$ cat src/rtl/ped_crossing_if.sv
// Bus between the traffic-light sequencer / pedestrian push-button side
// (master) and the pedestrian-crossing controller (slave).
interface ped_crossing_if #(
    parameter int CW = 4
) ();
    logic [2:0]    light;
    logic          ped_btn;
    logic          walk;
    logic          dont_walk;
    logic          req_pending;
    logic [CW-1:0] countdown;
    logic          fault;

    modport master (
        output light, ped_btn,
        input  walk, dont_walk, req_pending, countdown, fault
    );

    modport slave (
        input  light, ped_btn,
        output walk, dont_walk, req_pending, countdown, fault
    );
endinterface

$ cat src/rtl/ped_crossing.sv
// Pedestrian-crossing controller: latches button requests, grants a timed
// WALK phase at a red onset, follows it with a flashing clearance phase,
// aborts if red ends early and locks into FAULT on an illegal light code.
module ped_crossing #(
    parameter int WALK_CYC  = 4,
    parameter int CLEAR_CYC = 3,
    parameter int CW        = 4
) (
    input  logic            clk,
    input  logic            rst,
    ped_crossing_if.slave   bus
);
    localparam logic [2:0]    RED        = 3'b100;
    localparam logic [2:0]    GRN        = 3'b010;
    localparam logic [2:0]    YEL        = 3'b001;
    localparam logic [CW-1:0] WALK_LOAD  = CW'(WALK_CYC - 1);
    localparam logic [CW-1:0] CLEAR_LOAD = CW'(CLEAR_CYC - 1);

    typedef enum logic [2:0] {
        S_IDLE,
        S_ARMED,
        S_WALK,
        S_CLEAR,
        S_FAULT
    } state_t;

    state_t        state, state_n;
    logic [2:0]    prev_light;
    logic          walk_q, walk_n;
    logic          dont_walk_q, dont_walk_n;
    logic          req_q, req_n;
    logic [CW-1:0] cd_q, cd_n;
    logic          fault_q, fault_n;
    logic          red_onset;

    // Only one lamp of the sequencer may be lit at a time.
    function automatic logic light_legal(input logic [2:0] l);
        return (l == RED) || (l == GRN) || (l == YEL);
    endfunction

    // Countdown decrement that holds at zero instead of wrapping.
    function automatic logic [CW-1:0] dec_sat(input logic [CW-1:0] v);
        return (v == '0) ? v : v - CW'(1);
    endfunction

    assign red_onset = (bus.light == RED) && (prev_light != RED);

    // Next-state and next-output decode; fault check overrides everything.
    always_comb begin
        state_n     = state;
        walk_n      = walk_q;
        dont_walk_n = dont_walk_q;
        req_n       = req_q;
        cd_n        = cd_q;
        fault_n     = fault_q;

        if (!light_legal(bus.light) || state == S_FAULT) begin
            state_n     = S_FAULT;
            walk_n      = 1'b0;
            dont_walk_n = 1'b1;
            req_n       = 1'b0;
            cd_n        = '0;
            fault_n     = 1'b1;
        end else begin
            case (state)
                S_IDLE: begin
                    walk_n      = 1'b0;
                    dont_walk_n = 1'b1;
                    cd_n        = '0;
                    // A button coinciding with red onset only arms the request.
                    if (bus.ped_btn) begin
                        state_n = S_ARMED;
                        req_n   = 1'b1;
                    end
                end
                S_ARMED: begin
                    req_n = 1'b1;
                    if (red_onset) begin
                        state_n     = S_WALK;
                        cd_n        = WALK_LOAD;
                        req_n       = 1'b0;
                        walk_n      = 1'b1;
                        dont_walk_n = 1'b0;
                    end
                end
                S_WALK, S_CLEAR: begin
                    req_n = req_q | bus.ped_btn;
                    if (bus.light != RED) begin
                        // Red ended early: drop back safely, abort beats phase end.
                        state_n     = req_n ? S_ARMED : S_IDLE;
                        cd_n        = '0;
                        walk_n      = 1'b0;
                        dont_walk_n = 1'b1;
                    end else if (state == S_WALK) begin
                        if (cd_q == '0) begin
                            state_n     = S_CLEAR;
                            cd_n        = CLEAR_LOAD;
                            walk_n      = 1'b0;
                            dont_walk_n = 1'b0;
                        end else begin
                            cd_n = dec_sat(cd_q);
                        end
                    end else begin
                        if (cd_q == '0) begin
                            state_n     = req_n ? S_ARMED : S_IDLE;
                            dont_walk_n = 1'b1;
                        end else begin
                            cd_n        = dec_sat(cd_q);
                            dont_walk_n = ~dont_walk_q;
                        end
                    end
                end
                default: begin
                    state_n = S_FAULT;
                end
            endcase
        end
    end

    // State, light history and registered outputs.
    always_ff @(posedge clk) begin
        if (rst) begin
            state       <= S_IDLE;
            prev_light  <= RED;
            walk_q      <= 1'b0;
            dont_walk_q <= 1'b1;
            req_q       <= 1'b0;
            cd_q        <= '0;
            fault_q     <= 1'b0;
        end else begin
            state       <= state_n;
            prev_light  <= bus.light;
            walk_q      <= walk_n;
            dont_walk_q <= dont_walk_n;
            req_q       <= req_n;
            cd_q        <= cd_n;
            fault_q     <= fault_n;
        end
    end

    assign bus.walk        = walk_q;
    assign bus.dont_walk   = dont_walk_q;
    assign bus.req_pending = req_q;
    assign bus.countdown   = cd_q;
    assign bus.fault       = fault_q;

endmodule
$ cat src/flat_wrapper.sv
// flat-port wrapper written by rule: the top's interface ports become plain ports
module ped_crossing_flat 
#(
    parameter int WALK_CYC  = 4,
    parameter int CLEAR_CYC = 3,
    parameter int CW        = 4
)
  (clk, rst, bus_light, bus_ped_btn, bus_walk, bus_dont_walk, bus_req_pending, bus_countdown, bus_fault);
  ped_crossing_if #(.CW(CW)) bus_i ();
  input  logic clk;
  input  logic rst;
  input wire logic [$bits(bus_i.light)-1:0] bus_light;
  input wire logic [$bits(bus_i.ped_btn)-1:0] bus_ped_btn;
  output wire logic [$bits(bus_i.walk)-1:0] bus_walk;
  output wire logic [$bits(bus_i.dont_walk)-1:0] bus_dont_walk;
  output wire logic [$bits(bus_i.req_pending)-1:0] bus_req_pending;
  output wire logic [$bits(bus_i.countdown)-1:0] bus_countdown;
  output wire logic [$bits(bus_i.fault)-1:0] bus_fault;
  assign bus_i.light = bus_light;
  assign bus_i.ped_btn = bus_ped_btn;
  assign bus_walk = bus_i.walk;
  assign bus_dont_walk = bus_i.dont_walk;
  assign bus_req_pending = bus_i.req_pending;
  assign bus_countdown = bus_i.countdown;
  assign bus_fault = bus_i.fault;
  ped_crossing #(.WALK_CYC(WALK_CYC), .CLEAR_CYC(CLEAR_CYC), .CW(CW)) u_core (.clk(clk), .rst(rst), .bus(bus_i));
endmodule
$ cat config.mk
export PLATFORM = asap7
export DESIGN_NAME = ped_crossing_flat
export DESIGN_NICKNAME = d
export VERILOG_FILES = /design/src/rtl/ped_crossing_if.sv /design/src/rtl/ped_crossing.sv /design/src/flat_wrapper.sv
export SDC_FILE = /design/constraint.sdc
export NUM_CORES = 1
export LEC_CHECK = 0
export BUFFER_PORTS_ARGS = -buffer_cell BUFx2_ASAP7_75t_R
export CORE_MARGIN = 0.5
export CORE_UTILIZATION = 30
export CORNER = TC
export CTS_CLUSTER_SIZE = 25
export DETAILED_ROUTE_END_ITERATION = 8
export HOLD_SLACK_MARGIN = 15.0
export PLACE_DENSITY = 0.59
export SKIP_CTS_REPAIR_TIMING = 1
export SYNTH_ARGS = -nofsm -noshare
export SYNTH_HDL_FRONTEND = slang
export SYNTH_SLANG_ARGS = --single-unit
$ cat constraint.sdc
# times in ps, capacitances in fF
create_clock -name clk -period 290 [get_ports clk]
set_clock_uncertainty 5 [all_clocks]
set_input_delay 43.5 -clock clk [delete_from_list [all_inputs] [get_ports clk]]
set_output_delay 43.5 -clock clk [all_outputs]
set_load 2 [all_outputs]
==> results.cfg, run 1 <==
[clock_network]
clockBufferDepth = 2
cts_sinks = 14
cts_tree = done
path_clk_slew_ps = 26
cts_htree_levels = 1
cts_made_buffers = 3
root_buffer = BUFx2
clock_latency_ps = 44

[place]
hpwl_um = 184
dp_cells = 159
place_congestion = 0.472
io_buffers = 13

[layout]
seq_area_um2 = 4.08
multi_input_area_um2 = 7.13
finalNonFillerCells = 163
n_antenna_cell = 0
n_fill_cell = 194
area_growth_pct = 22.1
drive_gt1_share_pct = 38.5
finalNetCount = 124

[detailed_routing]
drt-initial-drc-count = 13
ant_nets = 0
dr_wl_m3_um = 111
wl_m4_um = 16
dr.pass1.iters = 2
avgRoutedWirePerCell_um = 1.43
drc = 0
wl_m2_um = 95
avgViaCountPerCell = 5.83
vias = 950
drt_wl_total_um = 233

[sta]
min_period_ps = 272
finalHoldViolations = 0
period_share_pct = 93.8
finalMaxSlewViolations = 0
rsz0062_at_grt = false
fmax_mhz = 3680
worstMarginPinSlew_ps = 76.7
relSlewSlack_pct = 76.0
setup_viol = 0
tns_ps = 0

[setup_path]
start_kind = flip-flop
cp.buffers_inverters = 1
cpMostUsedCell = OR3x1
critPathSlowestCell = DFFHQNx1
cp.required_ps = 327
crit_path_end_kind = flip-flop
path_class = reg2reg
critical_path_peak_fanout = 10
worstPathArrival_ps = 309
reg2regPathDepth = 5
r2r-end = u_core.bus.dont_walk
timing.rr.start = u_core.state[2]
critical-path-max-stage-delay_ps = 82
r2r_slack_ps = 18
crit_chain = INVx3 > OR5x2 > OR3x1 > AND5x1 > OR3x1
path_delay_family = simple AND/OR/NAND/NOR gates

[grt]
overflow = 0
grt_max_degree = 11
track_usage_pct = 6.35
grt_pass1_vias = 941
grt_pass1_wl_um = 404

[yosys]
ys_ff_latch = 14
synth_warnings = 1
synth_comb_area_leader = simple AND/OR/NAND/NOR gates
syn_inst = 99
synth_xor_area_share_pct = 1.32
synthSimpleGateAreaFrac_pct = 32.5
yosysUniqueCellTypes = 27
syn_nets = 105
syn_area_per_cell_um2 = 0.122
ys.flop_type = DFFHQNx1
ys_seq_area_share_pct = 33.7
synth_area_leaders = DFFHQNx1 34%, OR3x1 7.2%, OA21x2 5.9%
netlist_top_cells_count = 15 x INVx1, 14 x DFFHQNx1, 10 x OR3x1
synth_top_area_share_pct = 33.7
syn_area_um2 = 12.1
synthArstFlopShare_pct = 0
yosysMostFrequentCell = INVx1
synth_compound_area_share_pct = 25.0
synthAdderAreaFrac_pct = 0
synth_top_area_cell = DFFHQNx1

[hold_path]
holdPathStages = 2
min_delay_worst_endpoint = u_core.prev_light[2]
hold_path_class = in2reg
worstHoldStart = bus_light[2]

[power_and_ir_drop]
power.density_cell_area_mw_per_mm2 = 8260
power.leakage_uw = 0.0127
ir_drop_uv = 1550

[job]
drv_cap = 0

[die]
die_w_um = 7.36
dieArea_um2 = 54.1
fp.dieH_um = 7.36
core_area_um2 = 38.9
pin_count = 14
floorplan.initialDensity_pct = 31.1
rows = 23

[status]
status = finished, final reports clean
==> per-layer routing <==
layer | track usage [%] | vias to the layer above | share of wire, %
M6 | 0 | 0 | 0
M3 | 12.8 | 55 | 48
M2 | 13.5 | 495 | 41
M1 | - | 387 | -
M5 | 2.33 | 0 | 3.9
M4 | 2.28 | 13 | 6.9
M7 | 0 | - | 0
==> cell usage in the layout, fill, tap and decap left out <==
cell type  Yosys  final
AO32x1         2      2
AND2x2         6      6
BUFx2          0     16
DFFHQNx1      14     14
AO21x1         3      3
BUFx3          0      2
OA31x2         1      1
XOR2x2         1      1
AOI221x1       1      1
NOR3x1         1      1
OR5x2          1      1
NAND2x1        4      4
NOR2x1         3      3
AND5x1         2      2
AOI21x1        1      1
OAI21x1        4      4
OA211x2        4      4
OA21x2         7      7
AND3x1         7      7
AND3x4         1      1
OR5x1          1      1
OR4x1          2      2
OR3x1         10     10
AOI211x1       2      2
INVx3          1      1
INVx1         15     15
BUFx4f         1      1
INVx2          1      1
OR2x2          3      3
==> stage by stage <==
| stage | worst slack [ps] | hold WS (ps) | instance area (um^2) | utilization (%) | power (uW) |
|---|---|---|---|---|---|
| after floorplan | 42.9 | 45.5 | 12.1 | - | 82.7 |
| after global placement | 23.6 | 59.1 | 14.5 | 37.2 | 87.7 |
| after detailed placement | 23.8 | 58.6 | 14.5 | 37.2 | 87.8 |
| after CTS | 18.5 | 16.8 | 14.8 | 38.0 | 123 |
| after global routing | 10.8 | 15.1 | 14.8 | 38.0 | 126 |
| final | 18.1 | 18.2 | 14.8 | 38.0 | 122 |
==> worst reg2reg max path: stages (launching register included) <==
cell and delay (ps):
DFFHQNx1 82, INVx3 29, OR5x2 67, OR3x1 35
AND5x1 24, OR3x1 28
==> where the power goes <==
part | internal (uW) | leakage (uW) | switching (uW) | total [uW]
sequential | 58.9 | 0.00311 | 1.74 | 60.7
combinational | 11.5 | 0.00926 | 13.3 | 24.9
clock | 16.9 | 0.000341 | 19.7 | 36.6
==> flip-flops by register name (all words and copies together), names as in the netlist <==
register	cells
u_core.prev_light	3
u_core.bus.walk	1
u_core.bus.req_pending	1
u_core.state	3
u_core.bus.fault	1
u_core.bus.dont_walk	1
u_core.bus.countdown	4
==> how the worst max path moves through the flow <==
stage                    start                   end  depth (start not counted)
6_report       u_core.state[2]  u_core.bus.dont_walk                          5
5_1_grt        u_core.state[2]  u_core.bus.dont_walk                          5
4_1_cts        u_core.state[2]  u_core.bus.dont_walk                          5
3_5_place_dp   u_core.state[2]  u_core.bus.dont_walk                          5
3_3_place_gp   u_core.state[2]  u_core.bus.dont_walk                          5
2_1_floorplan  u_core.state[2]  u_core.bus.dont_walk                          5
==> kinds of logic (layout without fill, tap and decap cells) <==
group                  count (synthesis)  after routing
AO/OA/AOI/OAI                         25             25
XOR/XNOR                               1              1
AND/OR/NAND/NOR                       41             41
buffers and inverters                 18             36
flip-flops                            14             14
==> final cells by class <==
type	instances	share of cell area [%]
well taps	46	9.06
inverters	17	5.32
repair buffers	15	7.59
multi-input cells	67	48.2
flip-flops and latches	14	27.6
clock buffers	4	2.27
Power figures use the tool's default switching activity.
==> inputs of run 2 (changes only) <==
--- a/config.mk
+++ b/config.mk
@@ -7,12 +7,12 @@
 export LEC_CHECK = 0
 export BUFFER_PORTS_ARGS = -buffer_cell BUFx2_ASAP7_75t_R
 export CORE_MARGIN = 0.5
-export CORE_UTILIZATION = 30
+export CORE_UTILIZATION = 55
 export CORNER = TC
 export CTS_CLUSTER_SIZE = 25
 export DETAILED_ROUTE_END_ITERATION = 8
 export HOLD_SLACK_MARGIN = 15.0
-export PLACE_DENSITY = 0.59
+export PLACE_DENSITY = 0.89
 export SKIP_CTS_REPAIR_TIMING = 1
 export SYNTH_ARGS = -nofsm -noshare
 export SYNTH_HDL_FRONTEND = slang
==> run 2 against run 1 <==
Effect of this change:
- sequential power hardly changed
- first-iteration DRC count increased by 38%
- power fell by 7.0%
- design area decreased by 3.2%
- largest cell class unchanged
==> results.cfg, run 2 (same netlist as run 1, synthesis figures left out) <==
[status]
status = finished, final reports clean

[place]
dp_cells = 147
hpwl_um = 169
io_buffers = 13
place_congestion = 0.516

[die]
pin_count = 14
core_area_um2 = 21.3
floorplan.initialDensity_pct = 56.8
rows = 17
die_w_um = 5.69
fp.dieH_um = 5.69
dieArea_um2 = 32.4

[sta]
worstMarginPinSlew_ps = 77.8
relSlewSlack_pct = 75.7
tns_ps = 0
setup_viol = 0
finalMaxSlewViolations = 0
period_share_pct = 92.0
min_period_ps = 267
finalHoldViolations = 0
rsz0062_at_grt = false
fmax_mhz = 3750
fin_hold_ws_ps = 21.0

[layout]
finalNonFillerCells = 150
layout_commonest_cell = BUFx2
n_antenna_cell = 0
layout_common_cells = 16 x BUFx2, 15 x INVx1, 14 x DFFHQNx1, 10 x OR3x1
area_growth_pct = 18.3
finalNetCount = 124
largest_reg_flops = 4
drive_gt1_share_pct = 37.9

[clock_network]
clockBufferDepth = 2
root_buffer = BUFx2
path_clk_slew_ps = 25
cts_sinks = 14
cts_made_buffers = 3
clock_latency_ps = 42
cts_htree_levels = 1
cts_tree = done

[setup_path]
start_kind = flip-flop
critPathSlowestCell = DFFHQNx1
cpMostUsedCell = OR3x1
cp.required_ps = 326
crit_chain = INVx3 > OR5x2 > OR3x1 > AND5x1 > OR3x1
critical_path_peak_fanout = 10
path_class = reg2reg
worstPathArrival_ps = 303
critical-path-max-stage-delay_ps = 79
crit_path_end_kind = flip-flop

[detailed_routing]
avgViaCountPerCell = 6.47
drt-initial-drc-count = 18
drt_wl_total_um = 215
dr.pass1.iters = 2
avgRoutedWirePerCell_um = 1.43
vias = 971
drc = 0
ant_nets = 0

[hold_path]
hold_path_class = in2reg

[grt]
grt_pass1_vias = 875
grt_pass1_wl_um = 363
grt_max_degree = 11
overflow = 0
track_usage_pct = 9.47

[power_and_ir_drop]
ir_drop_uv = 2950
p_total_uw = 114
power.leakage_uw = 0.0126
power.density_cell_area_mw_per_mm2 = 7930

[job]
drv_cap = 0
run 2: changes by cell type in the layout (fill, tap and decap cells not counted), sizes merged:
cell / before / now
BUF: 19 / 18
run 2: area by class of cell:
type / instances / area, um^2
sequential: 14 / 4.08
multi-input combinational: 67 / 7.13
clock buffer: 3 / 0.219
timing repair buffer: 15 / 1.12
inverter: 17 / 0.787
tap: 34 / 0.991
fill: 119 / 6.98
run 2: metal layers:
layer | vias to the layer above | global-route usage (%) | routed length, um
M1 | 386 | - | -
M2 | 523 | 22.4 | 80
M3 | 53 | 18.7 | 115
M4 | 9 | 2.42 | 15
M5 | 0 | 2.79 | 4
M6 | 0 | 0 | 0
M7 | - | 0 | 0
run 2: final timing paths:
| path | startpoint | endpoint | slack, ps | depth (start not counted) |
|---|---|---|---|---|
| setup / recovery | u_core.state[2] | u_core.bus.dont_walk | 23 | 5 |
| hold reg to reg | u_core.bus.countdown[3] | u_core.bus.countdown[3] | 59 | 1 |
| hold / removal | bus_light[2] | u_core.prev_light[2] | 21 | 2 |
| setup reg to reg | u_core.state[2] | u_core.bus.dont_walk | 23 | 5 |
run 2: critical path: cells and delay by family, from the launching register on:
kind	cells	cell delay [ps]
simple gates	4	152
buf+inv	1	28
flops	1	79
run 2: through the flow:
step	cell area (um^2)	setup WS (ps)	utilization, %
after floorplan	12.1	42.9	-
after global placement	14.1	28.3	66.2
after detailed placement	14.1	27.8	66.2
after CTS	14.3	24.6	67.2
after global routing	14.3	18.3	67.2
final	14.3	23.1	67.2
run 2: report_power, final:
group / switching (uW) / internal [uW] / total, uW
combinational: 13.5 / 11.5 / 25.0
sequential: 1.58 / 58.9 / 60.5
clock: 17.4 / 10.7 / 28.1
==> inputs of run 3 (changes only) <==
--- a/config.mk
+++ b/config.mk
@@ -6,7 +6,6 @@
 export NUM_CORES = 1
 export LEC_CHECK = 0
 export BUFFER_PORTS_ARGS = -buffer_cell BUFx2_ASAP7_75t_R
-export CORE_MARGIN = 0.5
 export CORE_UTILIZATION = 55
 export CORNER = TC
 export CTS_CLUSTER_SIZE = 25
==> run 3 against run 2 <==
Effect of this change:
- die area rose by 38%
- critical path depth did not move
- critical endpoint unchanged
- largest power group unchanged
- sequential cell count did not move
- clock power is essentially flat
- clock-buffer cell count stayed put
- fmax decreased by 0.35%
==> results.cfg, run 3 (same netlist as run 1, synthesis figures left out) <==
[status]
status = finished, final reports clean

[die]
pin_count = 14
core_area_um2 = 21.3
rows = 17
die_w_um = 6.69
dieArea_um2 = 44.8
floorplan.initialDensity_pct = 56.8
fp.dieH_um = 6.69

[place]
hpwl_um = 168
io_buffers = 13
place_congestion = 0.510
placedInstanceArea_um2 = 14.1
dp_cells = 147

[clock_network]
clock_latency_ps = 42
path_clk_slew_ps = 24
clockBufferDepth = 2
cts_sinks = 14
cts_tree = done
cts_htree_levels = 1
cts_made_buffers = 3
root_buffer = BUFx2

[sta]
finalHoldViolations = 0
min_period_ps = 268
relSlewSlack_pct = 74.2
tns_ps = 0
setup_viol = 0
period_share_pct = 92.4
fin_hold_ws_ps = 20.8
worstMarginPinSlew_ps = 82.7
finalMaxSlewViolations = 0
fmax_mhz = 3730
rsz0062_at_grt = false

[setup_path]
worstPathArrival_ps = 304
timing.rr.start = u_core.state[2]
critical_path_peak_fanout = 10
crit_path_end_kind = flip-flop
start_kind = flip-flop
cp.required_ps = 326
r2r-end = u_core.bus.dont_walk
reg2regPathDepth = 5
r2r_slack_ps = 22
path_class = reg2reg

[detailed_routing]
drc = 0
ant_nets = 0
avgRoutedWirePerCell_um = 1.41
drt-initial-drc-count = 37
dr.pass1.iters = 4
avgViaCountPerCell = 6.34
vias = 951
drt_wl_total_um = 212

[layout]
n_fill_cell = 112
layout_commonest_cell = BUFx2
n_antenna_cell = 0
seq_area_um2 = 4.08
largest_reg_flops = 4
drive_gt1_share_pct = 37.9
layout_common_cells = 16 x BUFx2, 15 x INVx1, 14 x DFFHQNx1, 10 x OR3x1
finalNetCount = 124
final_util_pct = 67.2
multi_input_area_um2 = 7.13
finalNonFillerCells = 150
fin_area_um2 = 14.3
area_growth_pct = 18.3

[power_and_ir_drop]
ir_drop_uv = 3050
power.density_cell_area_mw_per_mm2 = 7920
power.leakage_uw = 0.0126

[grt]
track_usage_pct = 6.57
overflow = 0
grt_max_degree = 11
grt_pass1_wl_um = 367
grt_pass1_vias = 883

[hold_path]
min_delay_worst_endpoint = u_core.prev_light[2]
holdPathStages = 2
worstHoldStart = bus_light[2]
hold_path_class = in2reg

[job]
drv_cap = 0
## run 3: through the flow
stage               power [uW]  setup slack (ps)
floorplan                 82.7              42.9
global placement          87.3              27.6
detailed placement        87.5              26.7
CTS                        114              23.9
global route               117              17.4
finish                     114              22.2
## run 3: worst max-delay path by stage
stage / from / end / slack (ps) / cells after the start
2_1_floorplan: u_core.state[2] / u_core.bus.dont_walk / 43 / 5
3_3_place_gp: u_core.state[2] / u_core.bus.dont_walk / 28 / 5
3_5_place_dp: u_core.state[2] / u_core.bus.dont_walk / 27 / 5
4_1_cts: u_core.state[2] / u_core.bus.dont_walk / 24 / 5
5_1_grt: u_core.state[2] / u_core.bus.dont_walk / 17 / 5
6_report: u_core.state[2] / u_core.bus.dont_walk / 22 / 5
## run 3: final cells by class
type,instances,area share (%)
Multi-Input combinational cell,67,49.7
Timing Repair Buffer,15,7.83
Tap cell,34,6.92
Inverter,17,5.49
Sequential cell,14,28.5
Clock buffer,3,1.53
## run 3: power breakdown
group | internal, uW | switching (uW)
registers | 58.9 | 1.63
logic | 11.5 | 13.3
clock network | 10.7 | 17.4
total | 81.2 | 32.4
## run 3: per-layer routing
metal | up-vias | global-route usage, % | wire length [um]
M1 | 386 | - | -
M3 | 51 | 12.4 | 103
M7 | - | 0 | 0
M4 | 11 | 1.75 | 18
M5 | 0 | 3.88 | 11
M2 | 503 | 14.4 | 79
M6 | 0 | 0 | 0
## run 3: critical path: stages, from the launching register on
cell,delay (ps)
DFFHQNx1,81
INVx3,28
OR5x2,65
OR3x1,34
AND5x1,24
OR3x1,28
